==> src/rtl/qpsk_symbol_gen_if.sv <==
// Symbol-generator control and status bundle: control in, symbol/debug state out.
// All outputs are registered inside the generator; en pauses it with no lost count.
interface qpsk_symbol_gen_if;
    logic        en;
    logic [1:0]  mode;
    logic [1:0]  fixed_iq;
    logic [1:0]  IQ;
    logic        sym_strobe;
    logic [15:0] sym_count;
    logic [4:0]  lfsr_i;
    logic [4:0]  lfsr_q;

    modport master (
        output en, mode, fixed_iq,
        input  IQ, sym_strobe, sym_count, lfsr_i, lfsr_q
    );

    modport slave (
        input  en, mode, fixed_iq,
        output IQ, sym_strobe, sym_count, lfsr_i, lfsr_q
    );
endinterface

==> src/rtl/qpsk_symbol_gen.sv <==
// QPSK symbol source (PRBS / fixed / walk), one symbol per BAUD_DIV enabled clocks.
// IQ and sym_strobe update one cycle after a tick; en low pauses the baud counter.
module qpsk_symbol_gen #(
    parameter int unsigned BAUD_DIV = 16666667,
    parameter logic [4:0]  SEED_I   = 5'b00001,
    parameter logic [4:0]  SEED_Q   = 5'b10101
) (
    input  logic               clk,
    input  logic               reset,
    qpsk_symbol_gen_if.slave   bus
);

    localparam logic [31:0] LAST = 32'(BAUD_DIV - 1);

    logic [31:0] cnt_q, cnt_d;
    logic [1:0]  iq_q, iq_d;
    logic        strobe_q, strobe_d;
    logic [15:0] count_q, count_d;
    logic [4:0]  lfsr_i_q, lfsr_i_d;
    logic [4:0]  lfsr_q_q, lfsr_q_d;
    logic        tick;

    // x^5+x^3+1 Fibonacci step; an all-zero state reloads the seed.
    function automatic logic [4:0] lfsr_step(input logic [4:0] s, input logic [4:0] seed);
        if (s == 5'd0)
            return seed;
        return {s[0] ^ s[2], s[4:1]};
    endfunction

    always_comb begin
        tick     = bus.en && (cnt_q == LAST);
        cnt_d    = cnt_q;
        iq_d     = iq_q;
        strobe_d = 1'b0;
        count_d  = count_q;
        lfsr_i_d = lfsr_i_q;
        lfsr_q_d = lfsr_q_q;

        if (bus.en)
            cnt_d = tick ? 32'd0 : cnt_q + 32'd1;

        // mode and fixed_iq only matter on the tick, so a mid-symbol switch waits.
        if (tick) begin
            strobe_d = 1'b1;
            count_d  = count_q + 16'd1;
            case (bus.mode)
                2'd0: begin
                    iq_d     = {lfsr_i_q[0], lfsr_q_q[0]};
                    lfsr_i_d = lfsr_step(lfsr_i_q, SEED_I);
                    lfsr_q_d = lfsr_step(lfsr_q_q, SEED_Q);
                end
                2'd2:    iq_d = iq_q + 2'd1;
                default: iq_d = bus.fixed_iq;
            endcase
        end
    end

    always_ff @(posedge clk or posedge reset) begin
        if (reset) begin
            cnt_q    <= 32'd0;
            iq_q     <= 2'd0;
            strobe_q <= 1'b0;
            count_q  <= 16'd0;
            lfsr_i_q <= SEED_I;
            lfsr_q_q <= SEED_Q;
        end else begin
            cnt_q    <= cnt_d;
            iq_q     <= iq_d;
            strobe_q <= strobe_d;
            count_q  <= count_d;
            lfsr_i_q <= lfsr_i_d;
            lfsr_q_q <= lfsr_q_d;
        end
    end

    assign bus.IQ         = iq_q;
    assign bus.sym_strobe = strobe_q;
    assign bus.sym_count  = count_q;
    assign bus.lfsr_i     = lfsr_i_q;
    assign bus.lfsr_q     = lfsr_q_q;

endmodule

==> src/flat_wrapper.sv <==
// flat-port wrapper written by rule: the top's interface ports become plain ports
module qpsk_symbol_gen_flat 
#(
    parameter int unsigned BAUD_DIV = 16666667,
    parameter logic [4:0]  SEED_I   = 5'b00001,
    parameter logic [4:0]  SEED_Q   = 5'b10101
)
  (clk, reset, bus_en, bus_mode, bus_fixed_iq, bus_IQ, bus_sym_strobe, bus_sym_count, bus_lfsr_i, bus_lfsr_q);
  qpsk_symbol_gen_if bus_i ();
  input  logic clk;
  input  logic reset;
  input wire logic [$bits(bus_i.en)-1:0] bus_en;
  input wire logic [$bits(bus_i.mode)-1:0] bus_mode;
  input wire logic [$bits(bus_i.fixed_iq)-1:0] bus_fixed_iq;
  output wire logic [$bits(bus_i.IQ)-1:0] bus_IQ;
  output wire logic [$bits(bus_i.sym_strobe)-1:0] bus_sym_strobe;
  output wire logic [$bits(bus_i.sym_count)-1:0] bus_sym_count;
  output wire logic [$bits(bus_i.lfsr_i)-1:0] bus_lfsr_i;
  output wire logic [$bits(bus_i.lfsr_q)-1:0] bus_lfsr_q;
  assign bus_i.en = bus_en;
  assign bus_i.mode = bus_mode;
  assign bus_i.fixed_iq = bus_fixed_iq;
  assign bus_IQ = bus_i.IQ;
  assign bus_sym_strobe = bus_i.sym_strobe;
  assign bus_sym_count = bus_i.sym_count;
  assign bus_lfsr_i = bus_i.lfsr_i;
  assign bus_lfsr_q = bus_i.lfsr_q;
  qpsk_symbol_gen #(.BAUD_DIV(BAUD_DIV), .SEED_I(SEED_I), .SEED_Q(SEED_Q)) u_core (.clk(clk), .reset(reset), .bus(bus_i));
endmodule
==> config.mk <==
export PLATFORM = asap7
export DESIGN_NAME = qpsk_symbol_gen_flat
export DESIGN_NICKNAME = d
export VERILOG_FILES = /design/src/rtl/qpsk_symbol_gen_if.sv /design/src/rtl/qpsk_symbol_gen.sv /design/src/flat_wrapper.sv
export SDC_FILE = /design/constraint.sdc
export NUM_CORES = 1
export LEC_CHECK = 0
export ABC_AREA = 0
export BUFFER_PORTS_ARGS = -buffer_cell BUFx4_ASAP7_75t_R
export CAP_MARGIN = 5
export CORE_ASPECT_RATIO = 0.8
export CORE_MARGIN = 2
export CORE_UTILIZATION = 30
export CORNER = TC
export CTS_CLUSTER_SIZE = 24
export DETAILED_ROUTE_END_ITERATION = 7
export PLACE_DENSITY = 0.5
export SLEW_MARGIN = 20
export SYNTH_ARGS = -nofsm -noshare
export SYNTH_HDL_FRONTEND = slang
export SYNTH_SLANG_ARGS = --single-unit
==> constraint.sdc <==
# times in ps, capacitances in fF
create_clock -name clk -period 390 [get_ports clk]
set_input_delay 58.5 -clock clk [delete_from_list [all_inputs] [get_ports clk]]
set_output_delay 58.5 -clock clk [all_outputs]
set_load 2 [all_outputs]
==> summary.md, run 1 <==
| Metric | Value |
|---|---|
| Top cells by area, synth | `DFFASRHQNx1 49%, XNOR2x2 7.4%, XOR2x2 6.4%, AND4x1 5.6%, INVx1 3.9%` |
| Worst-path fanout max | `13` |
| Fmax | `roughly 2900 MHz` |
| CTS H-Tree Depth | `3` |
| Post-Syn Instances | `305` |
| Die Area | `between 200 and 300 µm²` |
| Critical setup path kind | `reg2reg` |
| Die width | `18.1 µm` |
| Crit path DAT | `389 ps` |
| Post-synth top cells | `61 x DFFASRHQNx1, 42 x INVx1, 26 x AND4x1` |
| Setup violators final | `0` |
| Number of global-route vias before repair | `2863` |
| Post-DP HPWL | `between 600 and 700 µm` |
| Area leader, netlist | `DFFASRHQNx1` |
| First drt pass iteration count | `4` |
| GRT Util Overall | `under 10%` |
| Routed len/inst | `1.92 µm` |
| Vias per inst | `between 6 and 7` |
| Starting density of the core | `30.7%` |
| Num ports | `36` |
| Max-cap viol count | `0` |
| Number of max-slew violations in the final report | `0` |
| Final Cycle Share | `around 90%` |
| Final Hold Viols | `0` |
| Total CTS buffers | `9` |
| CTS tree | `built` |
| Yosys reg bits | `61` |
| R2r startpoint | `u_core.cnt_q[2]` |
| Hold crit path type | `in2async` |
| Final Cell Area | `57.6 µm²` |
| DR iter-0 viols | `44` |
| Synth Flop Type | `DFFASRHQNx1` |
| Synth Warn # | `1` |
| Place WS | `about 53 ps` |
| Leak pwr | `45.0 nW` |
| Post-CTS Hold Buffers | `0` |
| Final Critical Period | `344 ps` |
| Vias | `3240` |
| Slew HR | `35.3%` |
| Fraction of registers with async set/reset | `100%` |
| Core Footprint | `155 µm²` |
| Post CTS Setup Buffer Count | `0` |
| Layout Nets | `413` |
| DR WL M3 | `around 410 µm` |
| Mapped Area | `around 48 µm²` |
| Die Y | `15.3 µm` |
| Clock sinks | `slightly above 60` |
| First-pass GRT wire length | `1490 µm` |
| Global route overflow | `0` |
| # DRC | `0` |
| Fill cells | `746` |
| Sequential-to-total area share from yosys stat | `slightly below 50%` |
| Number of cell rows | `41` |
| Status | `complete, no violations` |
| Register-to-register setup slack | `46 ps` |
| Setup TNS | `0 ps` |
| Synth top area share | `48.5%` |
| Worst reg2reg path depth | `5` |
| Largest net degree at the start of global routing | `42` |
| Most frequent cell after synthesis | `DFFASRHQNx1` |
| Root buffer selected by CTS | `BUFx4` |
| Placed Area | `roughly 56 µm²` |
| Port bufs | `35` |
| Clock Latency Late Sink | `62 ps` |
| Antenna cells | `0` |
| Setup ws final | `approximately 46 ps` |
| Max layer used | `M5` |
| Post-synthesis average cell area | `0.156 µm²` |
| Worst ir drop on vdd | `1840 µV` |
| Layout cell share with drive strength beyond 1 | `~29%` |
| Max clock buf depth | `2` |
| Worst setup EP type | `flip-flop` |
| M4 wire len | `about 61 µm` |
| DRT Wirelength | `947 µm` |
| Worst R2R End | `u_core.cnt_q[26]` |
| Gpl congestion | `approximately 0.56` |
| Final Skew | `4.40 ps` |
| CP required | `roughly 430 ps` |
| Tot Pwr | `~440 µW` |
| Power Dens Cells | `7610 mW/mm²` |
| Clk slew on worst S/H paths | `19 ps` |
| Startpoint types | `flip-flop` |
| Layout area overhead | `20.8%` |
| RSZ-0062 raised after global routing | `no` |
| Detail Route Antenna Nets | `0` |
| Number of unique standard cell types used by synthesis | `32` |
| Wire length on M2 | `449 µm` |
| Worst slew pin tran | `207 ps` |
| PostCTS Resize Cnt | `0` |
where the power goes:
part	leakage (nW)	switching [mW]	internal (mW)
Sequential	11.7	0.0272	0.186
Clock	2.23	0.0637	0.0825
Combinational	31.0	0.0372	0.0421
placed cells by master, fill, tap and decap left out, drive strengths merged, types with 3 or more instances in the layout:
master,netlist,routed
AND2,11,11
AND3,15,15
AND4,27,27
AND5,9,9
AOI21,11,11
BUF,10,55
DFFASRHQN,61,61
INV,43,43
NAND2,6,6
NOR2,12,12
NOR3,3,3
OAI21,4,4
OR2,8,8
OR3,19,19
OR4,9,9
OR5,7,7
TIEHI,1,61
XNOR2,23,23
XOR2,19,19
area by class of cell:
type / count / area [µm²] / share of cell area [%]
Timing Repair Buffer: 40 / 4.01 / 6.96
Inverter: 43 / 1.91 / 3.32
Clock buffer: 15 / 1.79 / 3.11
Tie cell: 61 / 2.67 / 4.63
Sequential cell: 61 / 23.1 / 40.1
Tap cell: 82 / 2.39 / 4.15
Multi-Input combinational cell: 190 / 21.7 / 37.7
layer usage:
metal / track usage [%] / vias up
M7: 0 / -
M6: 0 / 0
M5: 1.20 / 0
M4: 1.48 / 32
M3: 7.06 / 157
M2: 10.9 / 1865
M1: - / 1186
worst max-delay path: stages, from the launching register on:
cell,delay [ps]
DFFASRHQNx1,79
OR3x1,43
OR4x1,74
OR2x2,45
OR5x1,49
XOR2x2,35
metrics by stage:
stage          hold WS [ps]  cells  util [%]
2_1_floorplan          58.0    365         -
3_3_place_gp           60.9    477      35.9
3_5_place_dp           61.7    477      35.9
4_1_cts                41.8    492      37.1
5_1_grt                41.4    492      37.1
6_report               37.7    492      37.1
kinds of logic (layout without fill, tap and decap cells):
kind of cell | after synthesis | count (layout) | synth area share [%]
and+or+nand+nor | 127 | 127 | 26.1
DFF | 61 | 61 | 48.5
buffers and inverters | 53 | 98 | 5.87
xor gates and xnor gates | 42 | 42 | 14.2
AOI/OAI and AO/OA | 21 | 21 | 5.23
other | 1 | 61 | 0.0917
how the worst max path moves through the flow:
stage / startpoint / to / slack, ps / cells after the start
final: u_core.cnt_q[2] / u_core.cnt_q[26] / 46 / 5
after global routing: u_core.cnt_q[2] / u_core.cnt_q[26] / 39 / 5
after detailed placement: u_core.cnt_q[2] / u_core.cnt_q[26] / 53 / 5
after CTS: u_core.cnt_q[2] / u_core.cnt_q[26] / 47 / 5
after floorplan: u_core.cnt_q[4] / u_core.cnt_q[31] / 87 / 7
after global placement: u_core.cnt_q[2] / u_core.cnt_q[26] / 52 / 5
sequential cells by signal, indices dropped and copies added, names as in the netlist:
name,cells
u_core.cnt_q,32
u_core.bus.sym_count,16
u_core.bus.sym_strobe,1
u_core.bus.lfsr_q,5
u_core.bus.lfsr_i,5
u_core.bus.IQ,2
Note: power is estimated with default switching activity, not from simulation.
==> inputs of run 2 (changes only) <==
--- a/config.mk
+++ b/config.mk
@@ -10,12 +10,13 @@
 export CAP_MARGIN = 5
 export CORE_ASPECT_RATIO = 0.8
 export CORE_MARGIN = 2
-export CORE_UTILIZATION = 30
+export CORE_UTILIZATION = 31
 export CORNER = TC
 export CTS_CLUSTER_SIZE = 24
 export DETAILED_ROUTE_END_ITERATION = 7
-export PLACE_DENSITY = 0.5
-export SLEW_MARGIN = 20
+export PLACE_DENSITY = 0.51
+export SETUP_SLACK_MARGIN = 50.0
+export SLEW_MARGIN = 25
 export SYNTH_ARGS = -nofsm -noshare
 export SYNTH_HDL_FRONTEND = slang
 export SYNTH_SLANG_ARGS = --single-unit
==> run 2 against run 1 <==
Net effect: worst hold slack better by 3.2 ps; die area is 2.4% lower; sequential power hardly changed; highest routed layer unchanged; non-clock buffer count is 2 higher; utilization is 1.7 points higher; cell area hardly changed; sequential cell count stayed put; first-iteration DRC count is 41% higher; combinational power is 1% higher.
==> summary.md, run 2 (synthesized netlist as in run 1, its figures left out) <==
| Metric | Value |
|---|---|
| Multi-input combinational cell area | `21.7 µm² (+0.13%)` |
| Commonest non-fill, non-tap cells in the layout | `61 x DFFASRHQNx1, 61 x TIEHIx1, 44 x BUFx4` |
| DRT Wirelength | `943 µm (-0.42%)` |
| Starting density of the core | `32.1% (+1.4 points)` |
| Clock Latency Late Sink | `63 ps (about the same)` |
| Switching part of the total power | `30.9% (+1.7 points)` |
| Logic gate share of total power | `18.8% (+0.7 points)` |
| Worst slew pin tran | `174 ps (-33.2 ps)` |
| RSZ-0062 raised after global routing | `no` |
| Global route overflow | `0 (unchanged)` |
| Startpoint types | `flip-flop` |
| Root buffer selected by CTS | `BUFx4` |
| Core Footprint | `149 µm² (-4.3%)` |
| First drt pass iteration count | `4 (unchanged)` |
| CTS tree | `built` |
| Final non-filler cell total | `492 (unchanged)` |
| Routed len/inst | `1.92 µm (-0.42%)` |
| DR iter-0 viols | `62 (+41%)` |
| Final Cycle Share | `85.0% (-3.4 points)` |
| Number of cell rows | `40 (-2.4%)` |
| Gpl congestion | `0.533 (-4.2%)` |
| Sw power | `132 µW (+3.0%)` |
| First-pass GRT wire length | `1520 µm (+2.0%)` |
| # DRC | `0 (unchanged)` |
| Worst-path fanout max | `13 (unchanged)` |
| Antenna cells | `0 (unchanged)` |
| Max clock buf depth | `2 (unchanged)` |
| Critical setup path kind | `reg2reg` |
| Placed Instances | `477 (unchanged)` |
| Detail Route Antenna Nets | `0 (unchanged)` |
| Number of max-slew violations in the final report | `0 (unchanged)` |
| Vias per inst | `6.50 (-1.3%)` |
| Clock sinks | `61 (unchanged)` |
| Die Area | `270 µm² (-2.4%)` |
| WHS | `40.9 ps (+3.23 ps)` |
| Setup ws final | `58.7 ps (+13.2 ps)` |
| Worst setup EP type | `flip-flop` |
| Die width | `17.9 µm (-1.3%)` |
| Setup violators final | `0 (unchanged)` |
| Worst ir drop on vdd | `1990 µV (+8.2%)` |
| Vias | `3199 (-1.3%)` |
| Die Y | `15.1 µm (-1.2%)` |
| Leak pwr | `45.2 nW (+0.48%)` |
| Number of global-route vias before repair | `2893 (+1.0%)` |
| Register with the most flip-flops | `u_core.cnt_q` |
| Clock power frac | `31.3% (-2.0 points)` |
| CP required | `435 ps (about the same)` |
| Power Dens Cells | `7400 mW/mm² (-2.8%)` |
| Setup TNS | `0 ps (unchanged)` |
| Post-CTS Hold Buffers | `0 (unchanged)` |
| Sequential power share | `49.9% (+1.3 points)` |
| Crit path DAT | `376 ps (-14 ps)` |
| Slew HR | `45.7% (+10 points)` |
| Layout area overhead | `20.9% (about the same)` |
| Status | `complete, no violations` |
| Max-cap viol count | `0 (unchanged)` |
| Final Hold Viols | `0 (unchanged)` |
| CTS H-Tree Depth | `3 (unchanged)` |
| Post-DP HPWL | `701 µm (+4.4%)` |
| Place WS | `53.7 ps (+0.834 ps)` |
| Post CTS Setup Buffer Count | `0 (unchanged)` |
| Largest register FFs | `32 (unchanged)` |
| Largest net degree at the start of global routing | `38 (-9.5%)` |
| Final Skew | `4.38 ps (-0.0239 ps)` |
| Num ports | `36 (unchanged)` |
| Hold crit path type | `in2async` |
| Total CTS buffers | `9 (unchanged)` |
| Fill cells | `751 (+0.67%)` |
| Final Critical Period | `331 ps (-13.2 ps)` |
| Fmax | `3020 MHz (+4.0%)` |
| Layout cell share with drive strength beyond 1 | `30.1% (+0.83 points)` |
| Sequential Area | `23.1 µm² (unchanged)` |
| Layout Nets | `415 (+0.48%)` |
| GRT Util Overall | `4.32% (+0.14 points)` |
| Port bufs | `35 (unchanged)` |
| Clk slew on worst S/H paths | `21 ps (about the same)` |
| Power Internal | `294 µW (-5.2%)` |
==> run 2: path summary, 6_finish.rpt <==
check                                      from                  endpoint  slack [ps]  depth (start not counted)
hold / removal                            reset  u_core.bus.sym_count[12]          41                          2
hold reg to reg            u_core.bus.lfsr_q[1]      u_core.bus.lfsr_q[1]          60                          1
setup / recovery                u_core.cnt_q[6]          u_core.cnt_q[26]          59                          5
min in group clk                bus_fixed_iq[1]          u_core.bus.IQ[1]          44                          4
setup reg to reg                u_core.cnt_q[6]          u_core.cnt_q[26]          59                          5
max in group asynchronous                 reset          u_core.cnt_q[23]         252                          3
==> run 2: per-stage QoR <==
stage / area (µm²) / utilization [%] / total power [mW]
2_1_floorplan: 50.3 / - / 0.286
6_report: 57.6 / 38.7 / 0.426
3_5_place_dp: 56.0 / 37.6 / 0.297
5_1_grt: 57.6 / 38.7 / 0.443
4_1_cts: 57.6 / 38.7 / 0.430
3_3_place_gp: 56.0 / 37.6 / 0.296
==> run 2: critical path, stage by stage, from the launching register on <==
cell         delay, ps
DFFASRHQNx1         77
OR4x1               44
OR4x2               67
OR2x2               40
OR5x1               49
XOR2x2              35
==> run 2: power groups by stage <==
stage	Sequential, mW	Clock, mW	Combinational, mW
floorplan	0.213	0	0.0734
global placement	0.217	0	0.0792
detailed placement	0.217	0	0.0795
CTS	0.212	0.138	0.0799
global route	0.215	0.143	0.0847
finish	0.213	0.134	0.0802
==> run 2: timing repair <==
item                       4_1_cts  5_1_grt
gates cloned                     0        0
gates resized for setup          1        1
setup endpoints to repair        1        1
==> run 2: per-layer routing <==
layer	track usage [%]	vias up	wire (µm)
M1	-	1190	-
M6	0	0	0
M2	10.7	1819	415
M3	7.40	162	410
M5	1.45	0	36
M4	1.72	28	82
M7	0	-	0
==> run 2: layout make-up <==
cell class / instances / share of cell area [%]
flip-flops and latches: 61 / 40.1
multi-input cells: 190 / 37.7
repair buffers: 42 / 7.36
tie cells: 61 / 4.63
well taps: 80 / 4.05
inverters: 43 / 3.31
clock buffers: 12 / 2.38
clock inverters: 3 / 0.405
==> inputs of run 3 (changes only) <==
==> constraint.sdc (replaced) <==
# times in ps, capacitances in fF
create_clock -name clk -period 340 [get_ports clk]
set_input_delay 51 -clock clk [delete_from_list [all_inputs] [get_ports clk]]
set_output_delay 51 -clock clk [all_outputs]
set_load 2 [all_outputs]
==> run 3 against run 2 <==
Net effect: total power up 25%; wire length up 8.2%; register-to-register slack worse by 24 ps; sequential share of layout area down 3.5 points; sequential cell count unchanged; global-route usage up 0.32 points; fmax up 8.6%; sequential power up 9.4%; critical endpoint is now u_core.cnt_q[13].
==> summary.md, run 3 (synthesized netlist as in run 1, its figures left out) <==
| Metric | Value |
|---|---|
| Worst R2R End | `u_core.cnt_q[13]` |
| Clock Latency Late Sink | `63 ps (about the same)` |
| Die width | `17.9 µm (unchanged)` |
| Setup ws final | `35.0 ps (-23.7 ps)` |
| R2r startpoint | `u_core.cnt_q[1]` |
| Clk slew on worst S/H paths | `22 ps (about the same)` |
| Antenna cells | `0 (unchanged)` |
| First-pass GRT wire length | `1630 µm (+6.7%)` |
| Final Cycle Share | `89.7% (+4.7 points)` |
| Number of cell rows | `40 (unchanged)` |
| CP max stage delay | `65 ps (-11 ps)` |
| GRT Util Overall | `4.64% (+0.32 points)` |
| Vias | `3406 (+6.5%)` |
| Fmax | `3280 MHz (+8.6%)` |
| Crit path top cell by count | `OR3x1` |
| Layout area overhead | `32.3%` |
| DR iter-0 viols | `111 (+79%)` |
| Number of global-route vias before repair | `3173 (+9.7%)` |
| Power Dens Cells | `8440 mW/mm² (+14%)` |
| Number of max-slew violations in the final report | `0 (unchanged)` |
| Buf/Inv on CP | `1 (+1)` |
| Max-cap viol count | `0 (unchanged)` |
| Layout cell share with drive strength beyond 1 | `39.4% (+9.3 points)` |
| Crit path DAT | `350 ps (-25 ps)` |
| Detail Route Antenna Nets | `0 (unchanged)` |
| Num ports | `36 (unchanged)` |
| Die Y | `15.1 µm (unchanged)` |
| Worst reg2reg path depth | `6 (+1)` |
| Hold crit path type | `in2async` |
| Final Skew | `4.75 ps (+0.367 ps)` |
| Leak pwr | `53.7 nW (+19%)` |
| Worst-path fanout max | `8 (-5)` |
| Routed len/inst | `1.90 µm (-0.90%)` |
| Register-to-register setup slack | `35 ps (-24 ps)` |
| Gpl congestion | `0.545 (+2.1%)` |
| DRT Wirelength | `1020 µm (+8.2%)` |
| CP Launch Point | `u_core.cnt_q[1]` |
| Fill cells | `765 (+1.9%)` |
| Largest register FFs | `32 (unchanged)` |
| Status | `complete, no violations` |
| Commonest non-fill, non-tap cells in the layout | `61 x DFFASRHQNx1, 61 x TIEHIx1, 44 x BUFx4, 44 x BUFx3, 39 x INVx1` |
| Worst ir drop on vdd | `2750 µV (+38%)` |
| Setup TNS | `0 ps (unchanged)` |
| CTS H-Tree Depth | `3 (unchanged)` |
| Tot Pwr | `533 µW (+25%)` |
| Final Hold Viols | `0 (unchanged)` |
| CTS tree | `built` |
| Final Critical Period | `305 ps (-26.3 ps)` |
| Max clock buf depth | `2 (unchanged)` |
| Post-CTS Hold Buffers | `0 (unchanged)` |
| Crit-path cells | `OR3x1, OR4x2, BUFx6f, OR3x1, OR2x2, XOR2x2` |
| Worst slew pin tran | `115 ps (-59.1 ps)` |
| RSZ-0062 raised after global routing | `yes` |
| Global route overflow | `0 (unchanged)` |
| Slew HR | `64.2% (+18 points)` |
| Starting density of the core | `32.1% (unchanged)` |
| First drt pass iteration count | `3 (-1)` |
| Core Footprint | `149 µm² (unchanged)` |
| Startpoint types | `flip-flop` |
| Layout Nets | `460 (+11%)` |
| Place WS | `23.8 ps (-29.9 ps)` |
| Slowest-stage cell, CP | `DFFASRHQNx1` |
| Port bufs | `35 (unchanged)` |
| Clock sinks | `61 (unchanged)` |
| Post-DP HPWL | `715 µm (+1.9%)` |
| Die Area | `270 µm² (unchanged)` |
| Vias per inst | `6.34 (-2.5%)` |
| Root buffer selected by CTS | `BUFx4` |
| Critical setup path kind | `reg2reg` |
| Largest delay contributor family on the critical path | `simple AND/OR/NAND/NOR gates` |
| Register with the most flip-flops | `u_core.cnt_q` |
| Setup violators final | `0 (unchanged)` |
| # DRC | `0 (unchanged)` |
| Largest net degree at the start of global routing | `52 (+37%)` |
| Total CTS buffers | `9 (unchanged)` |
| Worst setup EP type | `flip-flop` |
| CP required | `385 ps (-49 ps)` |
run 3: changes by cell type in the layout (fill, tap and decap cells not counted), moves of 2 or more:
cell | previous run | this run
AND5x1 | 9 | 4
AND5x2 | 0 | 5
INVx2 | 2 | 4
BUFx3 | 6 | 44
BUFx6f | 1 | 8
INVx1 | 41 | 39
run 3: report_power, final:
part / leakage, nW / switching [mW] / internal (mW)
sequential: 11.7 / 0.0204 / 0.213
combinational: 40.0 / 0.0639 / 0.0818
clock: 1.94 / 0.0778 / 0.0760
total: 53.7 / 0.162 / 0.371
run 3: worst max-delay path by stage:
stage,to,cells after the start,slack (ps)
after floorplan,u_core.cnt_q[31],6,40
after detailed placement,u_core.cnt_q[26],5,24
after global placement,u_core.cnt_q[26],5,25
after CTS,u_core.cnt_q[31],6,33
final,u_core.cnt_q[13],6,35
after global routing,u_core.cnt_q[31],6,32
run 3: worst reg2reg max path, delay by kind of cell (launching register included):
| family | cells | stage delay [ps] |
|---|---|---|
| XOR/XNOR | 1 | 33 |
| AND/OR/NAND/NOR | 4 | 163 |
| flip-flops | 1 | 65 |
| buffers and inverters | 1 | 27 |
run 3: layout make-up:
type,instances,area (µm²),share of cell area [%]
sequential,61,23.1,36.7
multi-input combinational,190,22.8,36.2
timing repair buffer,87,8.59,13.6
tie,61,2.67,4.23
tap,80,2.33,3.70
inverter,43,1.94,3.07
clock buffer,12,1.37,2.17
clock inverter,3,0.233,0.370
run 3: through the flow:
| stage | instance area (µm²) | std cells | hold slack [ps] | utilization [%] |
|---|---|---|---|---|
| 2_1_floorplan | 50.3 | 365 | 58.0 | - |
| 3_3_place_gp | 57.1 | 490 | 60.8 | 38.4 |
| 3_5_place_dp | 57.1 | 490 | 61.4 | 38.4 |
| 4_1_cts | 61.6 | 529 | 1.45 | 41.4 |
| 5_1_grt | 63.1 | 537 | 0.280 | 42.4 |
| 6_report | 63.1 | 537 | 2.36 | 42.4 |
run 3: per-layer routing:
metal | vias to the layer above | GRT usage, % | wire length, µm
M1 | 1280 | - | -
M2 | 1955 | 11.2 | 454
M3 | 142 | 8.42 | 465
M4 | 29 | 1.67 | 64
M5 | 0 | 1.48 | 35
M6 | 0 | 0 | 0
M7 | - | 0 | 0
run 3: timing repair:
item | in CTS | in global routing
gates resized for setup | 13 | 10
hold endpoints to repair | 0 | 0
pin swaps | 12 | 33
setup endpoints to repair | 45 | 41
cloned | 2 | 0
setup buffers | 22 | 8
